Note: the PDK is modified. The flow below ran on IHP SG13G2 with a modified .lib file, in which the cells' delays, pin capacitances and power were randomly rescaled. The results are therefore not those of the original IHP SG13G2. The other PDK files (.lef, .gds, wire RC) are unchanged.

<file path="src/rtl/pipe_ctrl.sv">
// Pipeline sequencer for the 5-stage core: stage enables, EX bubble, ID flush,
// load-use / memory-wait stalls and debug halt with a fixed drain window.
module pipe_ctrl #(
  parameter int CNT_W = 16,
  parameter int DRAIN = 3
) (
  input  logic             clk,
  input  logic             rst,
  input  logic             id_valid,
  input  logic [4:0]       id_rs1,
  input  logic [4:0]       id_rs2,
  input  logic             id_uses_rs1,
  input  logic             id_uses_rs2,
  input  logic             ex_load,
  input  logic [4:0]       ex_rd,
  input  logic             taken,
  input  logic             mem_req,
  input  logic             mem_ready,
  input  logic             halt_req,
  output logic             en_if,
  output logic             en_id,
  output logic             en_ex,
  output logic             en_mem,
  output logic             en_wb,
  output logic             bubble_ex,
  output logic             flush_id,
  output logic             halted,
  output logic [CNT_W-1:0] stall_count
);

  localparam int DC_W = (DRAIN < 2) ? 1 : $clog2(DRAIN + 1);
  localparam logic [DC_W-1:0] DRAIN_LD = DC_W'(DRAIN - 1);

  typedef enum logic [1:0] {
    S_RUN     = 2'd0,
    S_LDSTALL = 2'd1,
    S_MWAIT   = 2'd2,
    S_HALT    = 2'd3
  } state_t;

  state_t            state_q, state_d;
  logic [DC_W-1:0]   drain_q, drain_d;
  logic [CNT_W-1:0]  stall_q, stall_d;

  logic hz, mw;
  logic en_if_c, en_id_c, en_back_c, bubble_c, halted_c;

  assign hz = id_valid & ex_load & (ex_rd != 5'd0) &
              ((id_uses_rs1 & (id_rs1 == ex_rd)) | (id_uses_rs2 & (id_rs2 == ex_rd)));
  assign mw = mem_req & ~mem_ready;

  // MWAIT behaves exactly like RUN: it holds only while mw stays asserted.
  always_comb begin
    state_d   = state_q;
    drain_d   = drain_q;
    en_if_c   = 1'b0;
    en_id_c   = 1'b0;
    en_back_c = 1'b0;
    bubble_c  = 1'b0;
    halted_c  = 1'b0;
    if (state_q == S_HALT) begin
      bubble_c = 1'b1;
      if (drain_q != '0) begin
        en_back_c = 1'b1;
        drain_d   = drain_q - 1'b1;
      end else begin
        halted_c = 1'b1;
      end
      if (!halt_req) begin
        state_d = S_RUN;
        drain_d = '0;
      end
    end else if (mw) begin
      state_d = S_MWAIT;
    end else if (hz && state_q != S_LDSTALL) begin
      en_back_c = 1'b1;
      bubble_c  = 1'b1;
      state_d   = S_LDSTALL;
    end else if (halt_req) begin
      en_back_c = 1'b1;
      bubble_c  = 1'b1;
      drain_d   = DRAIN_LD;
      state_d   = S_HALT;
    end else begin
      en_if_c   = 1'b1;
      en_id_c   = 1'b1;
      en_back_c = 1'b1;
      state_d   = S_RUN;
    end
  end

  always_comb begin
    stall_d = stall_q;
    if (!en_id_c && state_q != S_HALT && stall_q != '1) begin
      stall_d = stall_q + 1'b1;
    end
  end

  always_ff @(posedge clk or posedge rst) begin
    if (rst) begin
      state_q <= S_RUN;
      drain_q <= '0;
      stall_q <= '0;
    end else begin
      state_q <= state_d;
      drain_q <= drain_d;
      stall_q <= stall_d;
    end
  end

  // Outputs are combinational, so reset must force them directly.
  assign en_if       = en_if_c & ~rst;
  assign en_id       = en_id_c & ~rst;
  assign en_ex       = en_back_c & ~rst;
  assign en_mem      = en_back_c & ~rst;
  assign en_wb       = en_back_c & ~rst;
  assign bubble_ex   = bubble_c | rst;
  assign flush_id    = taken & en_id_c & ~rst;
  assign halted      = halted_c & ~rst;
  assign stall_count = stall_q;

endmodule

</file>
<file path="config.mk">
export PLATFORM = ihp-sg13g2
export DESIGN_NAME = pipe_ctrl
export DESIGN_NICKNAME = d
export VERILOG_FILES = /design/src/rtl/pipe_ctrl.sv
export SDC_FILE = /design/constraint.sdc
export NUM_CORES = 1
export LEC_CHECK = 0
export BUFFER_PORTS_ARGS = -buffer_cell sg13g2_buf_2
export CORE_ASPECT_RATIO = 1.1
export CORE_MARGIN = 18
export CORE_UTILIZATION = 30
export DETAILED_ROUTE_END_ITERATION = 6
export LIB_FILES = /design/modified/sg13g2_stdcell_typ_1p20V_25C.lib
export SLEW_MARGIN = 20
export SYNTH_ARGS = -nofsm -noshare
export SYNTH_HDL_FRONTEND = slang
export SYNTH_SLANG_ARGS = --single-unit
</file>
<file path="constraint.sdc">
create_clock -name clk -period 2.18 [get_ports clk]
set_input_delay 0 -clock clk [delete_from_list [all_inputs] [get_ports clk]]
set_output_delay 0 -clock clk [all_outputs]
set_load 0.05 [all_outputs]
</file>
<file path="ihp-sg13g2_excerpts/config.mk">
# From ihp-sg13g2/config.mk (excerpt)
# The design's config.mk overrides what is set with ?=.
export DONT_USE_CELLS += \
sg13g2_lgcp_1 \
sg13g2_sighold \
sg13g2_slgcp_1 \
sg13g2_dfrbp_2
export IO_PLACER_V ?= Metal2
export IO_PLACER_H ?= Metal3
export MIN_ROUTING_LAYER    ?= Metal2
export MAX_ROUTING_LAYER    ?= Metal5
</file>
<file path="ihp-sg13g2_excerpts/tech.lef">
# From ihp-sg13g2/lef/sg13g2_tech.lef (excerpt)
LAYER Metal2
  TYPE ROUTING ;
  DIRECTION VERTICAL ;
  PITCH 0.48 ;
  WIDTH 0.20 ;
END Metal2
LAYER Metal3
  TYPE ROUTING ;
  DIRECTION HORIZONTAL ;
  PITCH 0.42 ;
  WIDTH 0.20 ;
END Metal3
LAYER Metal4
  TYPE ROUTING ;
  DIRECTION VERTICAL ;
  PITCH 0.48 ;
  WIDTH 0.20 ;
END Metal4
LAYER Metal5
  TYPE ROUTING ;
  DIRECTION HORIZONTAL ;
  PITCH 0.42 ;
  WIDTH 0.20 ;
END Metal5
# From ihp-sg13g2/lef/sg13g2_stdcell.lef (excerpt)
SITE CoreSite
  CLASS CORE ;
  SIZE 0.48 BY 3.78 ;
END CoreSite
</file>
<file path="ihp-sg13g2_excerpts/setRC.tcl">
# From ihp-sg13g2/setRC.tcl (excerpt)
# Resistance in kohm and capacitance in pF, per um of wire. Final timing uses extracted values instead.
set_layer_rc -layer Metal2 -resistance 2.53519E-03 -capacitance 1.69121E-04
set_layer_rc -layer Metal3 -resistance 1.54329E-03 -capacitance 1.82832E-04
set_layer_rc -layer Metal4 -resistance 6.31424E-04 -capacitance 1.66454E-04
set_layer_rc -layer Metal5 -resistance 6.84051E-04 -capacitance 8.57431E-05
set_wire_rc -signal -resistance 2.07259E-03 -capacitance 1.73072E-04
set_wire_rc -clock -resistance 2.48603E-03 -capacitance 1.44812E-04
</file>
<file path="ihp-sg13g2_excerpts/modified/cells.lib">
/* Modified .lib (not the original IHP SG13G2 values) */
/* Excerpt of the modified library that the flow read. It holds, for a selection of cell families,
   the type with the most instances after synthesis. It also covers part of the worst setup path
   after layout. Some of that path's arcs have their delay table, with only the index points near
   the path's slews and loads. Of an arc's conditions, only those that set its delay on the path are
   kept. Further tables are examples, with their first few index points only. Everything else is
   left out. */
/* /design/modified/sg13g2_stdcell_typ_1p20V_25C.lib (modified) */
library (sg13g2_stdcell_typ_1p20V_25C) {
  delay_model : table_lookup;
  capacitive_load_unit (1,pf);
  leakage_power_unit : "1pW";
  time_unit : "1ns";
  voltage_unit : "1V";
  nom_voltage : 1.2;
  power_lut_template (POWER_7x7ds1) {
    variable_1 : input_transition_time;
    variable_2 : total_output_net_capacitance;
  }
  lu_table_template (TIMING_DELAY_7x7ds1) {
    variable_1 : input_net_transition;
    variable_2 : total_output_net_capacitance;
  }
  power_lut_template (passive_POWER_7x1ds1) {
    variable_1 : input_transition_time;
  }
  cell (sg13g2_a21o_1) {
    area : 12.7008;
    cell_leakage_power : 161.462;
    pin (X) {
      direction : "output";
      function : "((A1*A2)+B1)";
      timing () {
        related_pin : "A1";
        timing_sense : positive_unate;
        timing_type : combinational;
        cell_rise (TIMING_DELAY_7x7ds1) {
          index_1 ("0.0186, 0.0966");
          index_2 ("0.001, 0.0234");
          values ( \
            "0.0823841, 0.154489", \
            "0.118976, 0.191208" \
          );
        }
      }
    }
    pin (A1) {
      direction : "input";
      capacitance : 0.00206536;
      rise_capacitance : 0.00205958;
      fall_capacitance : 0.00207114;
    }
    pin (A2) {
      direction : "input";
      capacitance : 0.00213358;
      rise_capacitance : 0.00216706;
      fall_capacitance : 0.00210009;
    }
    pin (B1) {
      direction : "input";
      capacitance : 0.00200004;
      rise_capacitance : 0.00204893;
      fall_capacitance : 0.00195116;
    }
  }
  cell (sg13g2_and2_1) {
    area : 9.072;
    cell_leakage_power : 134.858;
    pin (X) {
      direction : "output";
      function : "(A*B)";
      timing () {
        related_pin : "A";
        timing_sense : positive_unate;
        timing_type : combinational;
        cell_rise (TIMING_DELAY_7x7ds1) {
          index_1 ("0.0186, 0.0966");
          index_2 ("0.001, 0.0234, 0.039");
          values ( \
            "0.0477342, 0.097259, 0.128725", \
            "0.0709108, 0.121136, 0.152548" \
          );
        }
      }
    }
    pin (A) {
      direction : "input";
      capacitance : 0.00175437;
      rise_capacitance : 0.00175562;
      fall_capacitance : 0.00175311;
    }
    pin (B) {
      direction : "input";
      capacitance : 0.00174992;
      rise_capacitance : 0.00178675;
      fall_capacitance : 0.00171309;
    }
  }
  cell (sg13g2_buf_1) {
    area : 7.2576;
    cell_leakage_power : 95.9758;
    pin (X) {
      direction : "output";
      function : "A";
      timing () {
        related_pin : "A";
        timing_sense : positive_unate;
        timing_type : combinational;
        cell_rise (TIMING_DELAY_7x7ds1) {
          index_1 ("0.0186, 0.0966, 0.174");
          index_2 ("0.001, 0.0234");
          values ( \
            "0.0303175, 0.0703421", \
            "0.0506143, 0.0910291", \
            "0.0633107, 0.104175" \
          );
        }
      }
    }
    pin (A) {
      direction : "input";
      capacitance : 0.00158437;
      rise_capacitance : 0.00160491;
      fall_capacitance : 0.00156383;
    }
  }
  cell (sg13g2_dfrbpq_1) {
    area : 48.9888;
    cell_leakage_power : 581.988;
    pin (Q) {
      direction : "output";
      function : "IQ";
      timing () {
        related_pin : "CLK";
        timing_sense : non_unate;
        timing_type : rising_edge;
        cell_rise (TIMING_DELAY_7x7ds1) {
          index_1 ("0.0186, 0.0966");
          index_2 ("0.001, 0.0234");
          values ( \
            "0.121923, 0.172814", \
            "0.151229, 0.202568" \
          );
        }
      }
    }
    pin (CLK) {
      direction : "input";
      capacitance : 0.0025758;
      rise_capacitance : 0.0027615;
      fall_capacitance : 0.00235916;
      internal_power () {
        rise_power (passive_POWER_7x1ds1) {
          index_1 ("0.0186, 0.0966");
          values ( \
            "0.00673855, 0.0065029" \
          );
        }
      }
    }
    pin (D) {
      direction : "input";
      capacitance : 0.00132025;
      rise_capacitance : 0.00131086;
      fall_capacitance : 0.00132964;
    }
    pin (RESET_B) {
      direction : "input";
      capacitance : 0.00473059;
      rise_capacitance : 0.00473983;
      fall_capacitance : 0.00472289;
    }
    ff (IQ,IQN) {
      clear : "RESET_B'";
      clocked_on : "CLK";
      next_state : "D";
    }
  }
  cell (sg13g2_inv_1) {
    area : 5.4432;
    cell_leakage_power : 88.2045;
    pin (Y) {
      direction : "output";
      function : "!(A)";
      timing () {
        related_pin : "A";
        timing_sense : negative_unate;
        timing_type : combinational;
        cell_rise (TIMING_DELAY_7x7ds1) {
          index_1 ("0.0186, 0.0966, 0.174");
          index_2 ("0.001, 0.0234");
          values ( \
            "0.0185082, 0.0764072", \
            "0.0358501, 0.114641", \
            "0.0445134, 0.144927" \
          );
        }
      }
    }
    pin (A) {
      direction : "input";
      capacitance : 0.00215059;
      rise_capacitance : 0.0021894;
      fall_capacitance : 0.00211178;
    }
  }
  cell (sg13g2_mux2_1) {
    area : 18.144;
    cell_leakage_power : 391.679;
    pin (X) {
      direction : "output";
      function : "(!S*A0)+(S*A1)";
      timing () {
        related_pin : "S";
        timing_sense : negative_unate;
        timing_type : combinational;
        when : "(A0 * !A1)";
        cell_rise (TIMING_DELAY_7x7ds1) {
          index_1 ("0.0186, 0.0966");
          index_2 ("0.001, 0.0234, 0.039");
          values ( \
            "0.091294, 0.145995, 0.180505", \
            "0.117602, 0.172385, 0.206906" \
          );
        }
      }
    }
    pin (A0) {
      direction : "input";
      capacitance : 0.00191858;
      rise_capacitance : 0.00194788;
      fall_capacitance : 0.00188928;
    }
    pin (A1) {
      direction : "input";
      capacitance : 0.00199038;
      rise_capacitance : 0.00201956;
      fall_capacitance : 0.0019612;
    }
    pin (S) {
      direction : "input";
      capacitance : 0.00348471;
      rise_capacitance : 0.00351665;
      fall_capacitance : 0.00345278;
    }
  }
  cell (sg13g2_nand2b_1) {
    area : 9.072;
    pin (Y) {
      direction : "output";
      function : "!(!A_N*B)";
      timing () {
        related_pin : "A_N";
        timing_sense : positive_unate;
        timing_type : combinational;
        cell_rise (TIMING_DELAY_7x7ds1) {
          index_1 ("0.0186, 0.0966");
          index_2 ("0.001, 0.0234");
          values ( \
            "0.0546944, 0.123441", \
            "0.0897132, 0.159059" \
          );
        }
      }
    }
    pin (A_N) {
      direction : "input";
      capacitance : 0.00161437;
      rise_capacitance : 0.00163591;
      fall_capacitance : 0.00159283;
    }
    pin (B) {
      direction : "input";
      capacitance : 0.00217827;
      rise_capacitance : 0.00226347;
      fall_capacitance : 0.00209307;
    }
  }
  cell (sg13g2_nand4_1) {
    area : 10.8864;
    cell_leakage_power : 144.683;
    pin (Y) {
      direction : "output";
      function : "!(A*B*C*D)";
      internal_power () {
        related_pin : "D";
        rise_power (POWER_7x7ds1) {
          index_1 ("0.0186, 0.0966");
          index_2 ("0.001, 0.0234");
          values ( \
            "0.00187236, 0.00184229", \
            "0.00171016, 0.00177555" \
          );
        }
      }
    }
    pin (A) {
      direction : "input";
      capacitance : 0.00206714;
      rise_capacitance : 0.00208978;
      fall_capacitance : 0.0020445;
    }
    pin (B) {
      direction : "input";
      capacitance : 0.00216744;
      rise_capacitance : 0.00223703;
      fall_capacitance : 0.00209786;
    }
    pin (C) {
      direction : "input";
      capacitance : 0.00218093;
      rise_capacitance : 0.00225966;
      fall_capacitance : 0.0021022;
    }
    pin (D) {
      direction : "input";
      capacitance : 0.00215952;
      rise_capacitance : 0.00224731;
      fall_capacitance : 0.00207174;
    }
  }
  cell (sg13g2_nor2_1) {
    area : 7.2576;
    cell_leakage_power : 137.653;
    pin (Y) {
      direction : "output";
      function : "!(A+B)";
      timing () {
        related_pin : "A";
        timing_sense : negative_unate;
        timing_type : combinational;
        cell_rise (TIMING_DELAY_7x7ds1) {
          index_1 ("0.0186, 0.0966");
          index_2 ("0.001, 0.0234, 0.039");
          values ( \
            "0.0411089, 0.169459, 0.257442", \
            "0.0642984, 0.199959, 0.288239" \
          );
        }
      }
    }
    pin (A) {
      direction : "input";
      capacitance : 0.00209807;
      rise_capacitance : 0.0020784;
      fall_capacitance : 0.00211773;
    }
    pin (B) {
      direction : "input";
      capacitance : 0.00201415;
      rise_capacitance : 0.00206501;
      fall_capacitance : 0.00196328;
    }
  }
  cell (sg13g2_o21ai_1) {
    area : 9.072;
    cell_leakage_power : 101.312;
    pin (Y) {
      direction : "output";
      function : "!((A1+A2)*B1)";
      timing () {
        related_pin : "A1";
        timing_sense : negative_unate;
        timing_type : combinational;
        cell_rise (TIMING_DELAY_7x7ds1) {
          index_1 ("0.0966, 0.174");
          index_2 ("0.001, 0.0234");
          values ( \
            "0.0753252, 0.202265", \
            "0.0899684, 0.224174" \
          );
        }
      }
    }
    pin (A1) {
      direction : "input";
      capacitance : 0.00236009;
      rise_capacitance : 0.00242493;
      fall_capacitance : 0.00229524;
    }
    pin (A2) {
      direction : "input";
      capacitance : 0.00233842;
      rise_capacitance : 0.00246928;
      fall_capacitance : 0.00220756;
    }
    pin (B1) {
      direction : "input";
      capacitance : 0.00224674;
      rise_capacitance : 0.00230973;
      fall_capacitance : 0.00218375;
    }
  }
  cell (sg13g2_xnor2_1) {
    area : 14.5152;
    cell_leakage_power : 309.68;
    pin (Y) {
      direction : "output";
      function : "!(A^B)";
      timing () {
        related_pin : "A";
        timing_sense : non_unate;
        timing_type : combinational;
        cell_rise (TIMING_DELAY_7x7ds1) {
          index_1 ("0.0186, 0.0966");
          index_2 ("0.001, 0.0234, 0.039");
          values ( \
            "0.0337256, 0.115577, 0.171335", \
            "0.0508014, 0.135521, 0.191505" \
          );
        }
      }
      internal_power () {
        related_pin : "B";
        rise_power (POWER_7x7ds1) {
          index_1 ("0.0186, 0.0966, 0.174");
          index_2 ("0.001, 0.0234");
          values ( \
            "0.00731829, 0.00728787", \
            "0.00700807, 0.00715311", \
            "0.00701321, 0.00716594" \
          );
        }
      }
    }
    pin (A) {
      direction : "input";
      capacitance : 0.00455365;
      rise_capacitance : 0.00458053;
      fall_capacitance : 0.00452677;
    }
    pin (B) {
      direction : "input";
      capacitance : 0.00412153;
      rise_capacitance : 0.00413878;
      fall_capacitance : 0.00410428;
    }
  }
}
</file>
The following results are with the modified .lib, not the original.
# ---- Word level (Yosys, flattened, before mapping)
# Index checks and enable logic that the tools add are counted.
dict set report word_totals {
  regBits 20
  output_inout_bits 24
  word_cells 62
}
dict set report op_classes {
  n_addsub 2
  eq_ne 10
  mux 24
  bitwise 15
  reduce_logical 8
}
# op count
set ops {}
lappend ops {{two-way mux 2 bit} 11}
lappend ops {{adder 16 x 1 -> 16 bit (second input constant)} 1}
lappend ops {{inequality test 16 bit (second input constant)} 1}
lappend ops {{two-way mux 1 bit} 13}
lappend ops {{bitwise AND 1 bit} 11}
lappend ops {{== test 5 bit} 2}
lappend ops {{inequality test 2 bit (second input constant)} 3}
lappend ops {{nonzero test 5 bit} 1}
lappend ops {{inequality test 2 x 1 -> 1 bit (second input constant)} 2}
lappend ops {{AND reduction 4 bit} 1}
lappend ops {{nonzero test 2 bit} 2}
lappend ops {{logical AND 1 bit} 3}
lappend ops {{inequality test 3 x 2 -> 1 bit (second input constant)} 1}
lappend ops {{== test 2 bit (second input constant)} 1}
lappend ops {{NOT 1 bit} 2}
lappend ops {{OR 1 bit} 2}
lappend ops {{subtractor 2 x 1 -> 2 bit (second input constant)} 1}
lappend ops {{logical NOT 1 bit} 1}

# ---- Longest topological paths before layout
dict set report logic_depth {
  depth_word 11
  depth_mapped 8
  mapped_depth_nobuf 6
}

# ---- Worst setup path before layout
# Ideal clock, no wire load.
dict set report synth_timing {
  path_kind {register to output}
  startpoint {register state_q[0]}
  endpoint {output en_mem}
  arrival_time_ns 1.012
  required_time_ns 2.180
  path_slack_ns 1.168
  stages_incl_launch_ff 5
  n_path_buf 1
  cell_sequence {dfrbpq_1 > nand2_1 > and2_1 > nor3_1 > buf_1}
}
dict set report synth_between {
  elab_chain_len 3
}
# item line
set synth_lines {}
lappend synth_lines {{start: declaration} 41} ;# state_t state_q, state_d;
lappend synth_lines {{start signal: assignment} 105} ;# state_q <= state_d;
lappend synth_lines {{== test 2 bit} 61} ;# if (state_q == S_HALT) begin
lappend synth_lines {{two-way mux 1 bit} 61}
lappend synth_lines {{bitwise AND 1 bit} --}
lappend synth_lines {{end: declaration} 23} ;# output logic en_mem,
# No other way between the ends.

# ---- Final worst setup path
dict set report layout_timing {
  startpoint {register state_q[1]}
  endpoint {register stall_q[14], in the netlist stall_count[14]}
}
dict set report layout_between {
  elab_chain_len 8
}
# item line
set layout_lines {}
lappend layout_lines {{inequality test 2 x 1 -> 1 bit} 75} ;# end else if (hz && state_q != S_LDSTALL) begin
lappend layout_lines {{logical AND 1 bit} 75}
lappend layout_lines {{two-way mux 1 bit} 75}
lappend layout_lines {{two-way mux 1 bit} 73} ;# end else if (mw) begin
lappend layout_lines {{two-way mux 1 bit} 61}
lappend layout_lines {{logical NOT 1 bit} 94} ;# if (!en_id_c && state_q != S_HALT && stall_q != '1) begin
lappend layout_lines {{logical AND 1 bit (*) (2 in a row)} 94}
lappend layout_lines {{end signal: assignment} 107} ;# stall_q <= stall_d;
lappend layout_lines {{end: declaration} 43} ;# logic [CNT_W-1:0] stall_q, stall_d;
# Mark *: on every way between the ends. The rest lies on a longest branch, timed or not.
# A chain may end at the register's enable or synchronous reset.

# ---- The excerpt's cells in the synthesized netlist
# lib_cell count area_um2
set synth_cells_by_type {}
lappend synth_cells_by_type {dfrbpq_1 20 979.8}
lappend synth_cells_by_type {xnor2_1 15 217.7}
lappend synth_cells_by_type {nand4_1 12 130.6}
lappend synth_cells_by_type {and2_1 12 108.9}
lappend synth_cells_by_type {nor2_1 6 43.5}
lappend synth_cells_by_type {nand2b_1 4 36.3}
lappend synth_cells_by_type {a21o_1 3 38.1}
lappend synth_cells_by_type {o21ai_1 3 27.2}
lappend synth_cells_by_type {buf_1 3 21.8}
lappend synth_cells_by_type {inv_1 3 16.3}
lappend synth_cells_by_type {mux2_1 1 18.1}
lappend synth_cells_by_type {{other types (16)} 40 477.1}
lappend synth_cells_by_type {{all cells} 122 2115.6}

# ---- Cell delays on the worst setup path of the routed design
# Extracted parasitics: loads include the wires, and delays are computed at the effective capacitance, not at the whole load.
dict set report layout_launch {
  path_kind {register to register}
  launch_clk_at_ns 0.1021
}
# lib_cell pins edge_in_out wire_delay_in_ns input_slew_ns fanout output_load_pF arc_delay_ns out_arrival_ns
set layout_path_arcs {}
lappend layout_path_arcs {dfrbpq_1 CLK->Q rise->rise 0.0000 0.0224 3 0.0064 0.1357 0.2378}
lappend layout_path_arcs {nand2b_1 A_N->Y rise->rise 0.0000 0.0286 1 0.0035 0.0667 0.3045}
lappend layout_path_arcs {nand4_1 D->Y rise->fall 0.0000 0.0306 2 0.0062 0.1352 0.4397}
lappend layout_path_arcs {o21ai_1 A1->Y fall->rise 0.0001 0.1078 6 0.0188 0.1792 0.6190}
lappend layout_path_arcs {buf_1 A->X rise->rise 0.0002 0.1702 8 0.0233 0.1032 0.7224}
lappend layout_path_arcs {buf_1 A->X rise->rise 0.0004 0.0624 5 0.0146 0.0660 0.7888}
lappend layout_path_arcs {nand4_1 B->Y rise->fall 0.0002 0.0415 1 0.0038 0.1065 0.8955}
lappend layout_path_arcs {mux2_1 S->X fall->rise 0.0000 0.0892 1 0.0018 0.1170 1.0126}
dict set report layout_path_end {
  arrival_time_ns 1.0126
  required_time_ns 2.1952
  path_slack_ns 1.1827
}

The following results are with the modified .lib, not the original.
==> results.json <==
{
  "outcome": "complete, no violations",
  "worstSetupEndpointType": "flop",
  "hold_viol_final": 0,
  "ys_warn_count": 1,
  "grt_pass1_vias": 986,
  "cts_resized": 0,
  "multi_input_area_mm2": 0.00104,
  "gp_congestion": 0.482,
  "crit_arrival_ns": 1.01,
  "cpPeakStageDelay_ns": 0.18,
  "start_kind": "flop",
  "nFillCells": 465,
  "die_area_mm2": 0.0144,
  "seqPwrFrac": 0.517,
  "p_int_w": 0.000478,
  "power.switching_fraction": 0.358,
  "syn_inst": 122,
  "diodes": 0,
  "ant_nets": 0,
  "irDropWorstVdd_uv": 1910,
  "cts.path.max_buffers": 2,
  "dp_hpwl_um": 3570,
  "fin_skew_ns": 0.00311,
  "postCtsSetupBuffers": 0,
  "cts-buffers-inserted": 5,
  "synth_area_mm2": 0.00212,
  "taps": 0,
  "die_w_um": 116,
  "grt_pass1_wl_um": 6490,
  "path_clk_slew_ns": 0.02,
  "vias": 944,
  "clk_latency_ns": 0.10,
  "r2r_cells": 7,
  "setup_tns_ns": 0,
  "grt_max_degree": 9,
  "path_depth": 7,
  "topRoutingLayerUsed": "Metal4",
  "worstPathCellList": "nand2b_1, nand4_1, o21ai_1, buf_1, buf_1, nand4_1, mux2_1",
  "drt_iter0_markers": 30,
  "drive_above_1_share": 0.331,
  "path_max_fanout": 8,
  "syn_avg_cell_area_um2": 17.3,
  "drv_fanout": 0,
  "pre_cts_ws_ns": 1.18,
  "worst_pin_slew_ns": 0.226,
  "start_util": 0.305,
  "antenna_found_initial": 0,
  "syn_to_final_growth_pct": 21.7,
  "p_comb_frac": 0.322,
  "slew_headroom": 0.910,
  "grt_usage": 0.0405,
  "avgViaCountPerCell": 5.49,
  "whs_path_depth": 3,
  "critPathRequiredTime_ns": 2.20,
  "p_switching_w": 0.000267,
  "pwr-share-clk": 0.161,
  "ys_ff_latch": 20,
  "crit_path_top_delay_cell": "o21ai_1",
  "rsz0062_at_grt": "no",
  "seq_area_um2": 980,
  "leakagePower_nw": 380,
  "period_needed_ns": 0.997,
  "pwr_density_cell_mw_per_mm2": 290,
  "crit_family": "simple AND/OR/NAND/NOR gates",
  "hold_buffers": 0,
  "core.rowCount": 23,
  "hp-class": "in2reg",
  "coreArea_mm2": 0.00693,
  "grt-ovfl-total": 0,
  "fmax_ghz": 1.00,
  "route.layer.metal2.wl_um": 2860,
  "first_pass_iters": 4,
  "die_h_um": 124,
  "setup-violations-final": 0,
  "yosysSeqAreaShare": 0.463,
  "period_share": 0.457,
  "avgRoutedWirePerCell_um": 24.7,
  "timing.critical_path.buf_inv": 2,
  "fin_nets": 199,
  "setup_ws_ns": 1.18,
  "port-buffer-count": 48,
  "route.detailed.drc": 0,
  "wl_metal4_um": 24,
  "wirelength_um": 4240,
  "cts_tree": "done",
  "critPathKind": "reg2reg",
  "cts_sinks": 20,
  "drv_slew": 0,
  "syn-num-nets": 147,
  "io_pins": 49,
  "yosysUniqueCellTypes": 27,
  "wl_metal3_um": 1350,
  "cts_root_buffer": "buf_4",
  "max_cap_viol_count": 0,
  "htree_levels": 2
}
layout by cell type (no fill, tap or decap), drive strengths merged, types with 4 or more instances in the layout:
cell    count
dfrbpq     20
nor3        4
nor2        7
nand2b      4
xnor2      15
buf        57
nand2       4
nand4      12
nand3       6
and2       12
xor2        8
synth_stat cells:
| cell | instances | area (um^2) |
|---|---|---|
| dfrbpq_1 | 20 | 980 |
| xnor2_1 | 15 | 218 |
| and2_1 | 12 | 109 |
| nand4_1 | 12 | 131 |
| xor2_1 | 8 | 116 |
| nand3_1 | 6 | 54.4 |
| nor2_1 | 6 | 43.5 |
| nand2_1 | 4 | 29.0 |
| nand2b_1 | 4 | 36.3 |
| a21o_1 | 3 | 38.1 |
| and4_1 | 3 | 43.5 |
| buf_1 | 3 | 21.8 |
| inv_1 | 3 | 16.3 |
| nor2b_1 | 3 | 27.2 |
| nor3_1 | 3 | 27.2 |
| o21ai_1 | 3 | 27.2 |
| a21oi_1 | 2 | 18.1 |
| buf_2 | 2 | 18.1 |
| nor4_2 | 2 | 43.5 |
| a22oi_1 | 1 | 10.8 |
| and3_1 | 1 | 12.7 |
| buf_4 | 1 | 14.5 |
| buf_8 | 1 | 23.6 |
| mux2_1 | 1 | 18.1 |
| nor2_2 | 1 | 10.9 |
| nor3_2 | 1 | 16.3 |
| nor4_1 | 1 | 10.9 |
cells by family (layout without fill, tap and decap cells):
family,count (synthesis),after routing,synth area share
AO/OA/AOI/OAI,9,9,0.0446
XOR/XNOR,23,23,0.158
buffers and inverters,10,60,0.0446
flip-flops,20,20,0.463
multiplexers,1,1,0.00858
AND/OR/NAND/NOR,59,59,0.281
worst min-delay path, delay by kind of cell:
family | cells | cell delay [ns]
buffers and inverters | 1 | 0.05
AND/OR/NAND/NOR | 1 | 0.04
AO/OA/AOI/OAI | 1 | 0.03
stage by stage:
step	utilization	std cells	instance area, um^2	total power, W	hold WS, ns
CTS	0.372	172	2570	0.000756	0.0483
global placement	0.361	167	2500	0.000628	0.152
finish	0.372	172	2570	0.000746	0.0527
detailed placement	0.361	167	2500	0.000629	0.152
global route	0.372	172	2570	0.000790	0.0581
floorplan	-	122	2120	0.000562	0.0852
state kept, by name, indices dropped and copies added (netlist names):
name         flops
drain_q          2
state_q          2
stall_count     16
routing by layer:
layer,vias up,track usage
Metal1,538,-
Metal2,398,0.123
Metal3,8,0.0493
Metal4,0,0
Metal5,-,0
power by group through the flow:
stage | clock network, W | logic (W) | registers (W)
3_5_place_dp | 0 | 0.000239 | 0.000390
2_1_floorplan | 0 | 0.0000879 | 0.000474
5_1_grt | 0.000140 | 0.000258 | 0.000393
6_report | 0.000120 | 0.000240 | 0.000386
3_3_place_gp | 0 | 0.000239 | 0.000388
4_1_cts | 0.000126 | 0.000244 | 0.000387
layout make-up:
class	count	share of cell area
Clock buffer	5	0.0282
Inverter	3	0.00634
Multi-Input combinational cell	92	0.405
Sequential cell	20	0.381
Timing Repair Buffer	52	0.180
final timing paths:
| check | endpoint | slack, ns | startpoint |
|---|---|---|---|
| worst max-delay path | stall_count[14]$_DFFE_PP0P_ | 1.18 | state_q[1]$_DFFE_PP0P_ |
| worst min-delay path | drain_q[0]$_DFFE_PP0P_ | 0.05 | halt_req |
| worst max register to register | stall_count[14]$_DFFE_PP0P_ | 1.18 | state_q[1]$_DFFE_PP0P_ |
| worst min register to register | stall_count[6]$_DFFE_PP0P_ | 0.20 | stall_count[6]$_DFFE_PP0P_ |
| max in group asynchronous | stall_count[4]$_DFFE_PP0P_ | 1.85 | rst |
| min in group asynchronous | drain_q[1]$_DFFE_PP0P_ | 0.16 | rst |
(Power assumes the default switching activity.)
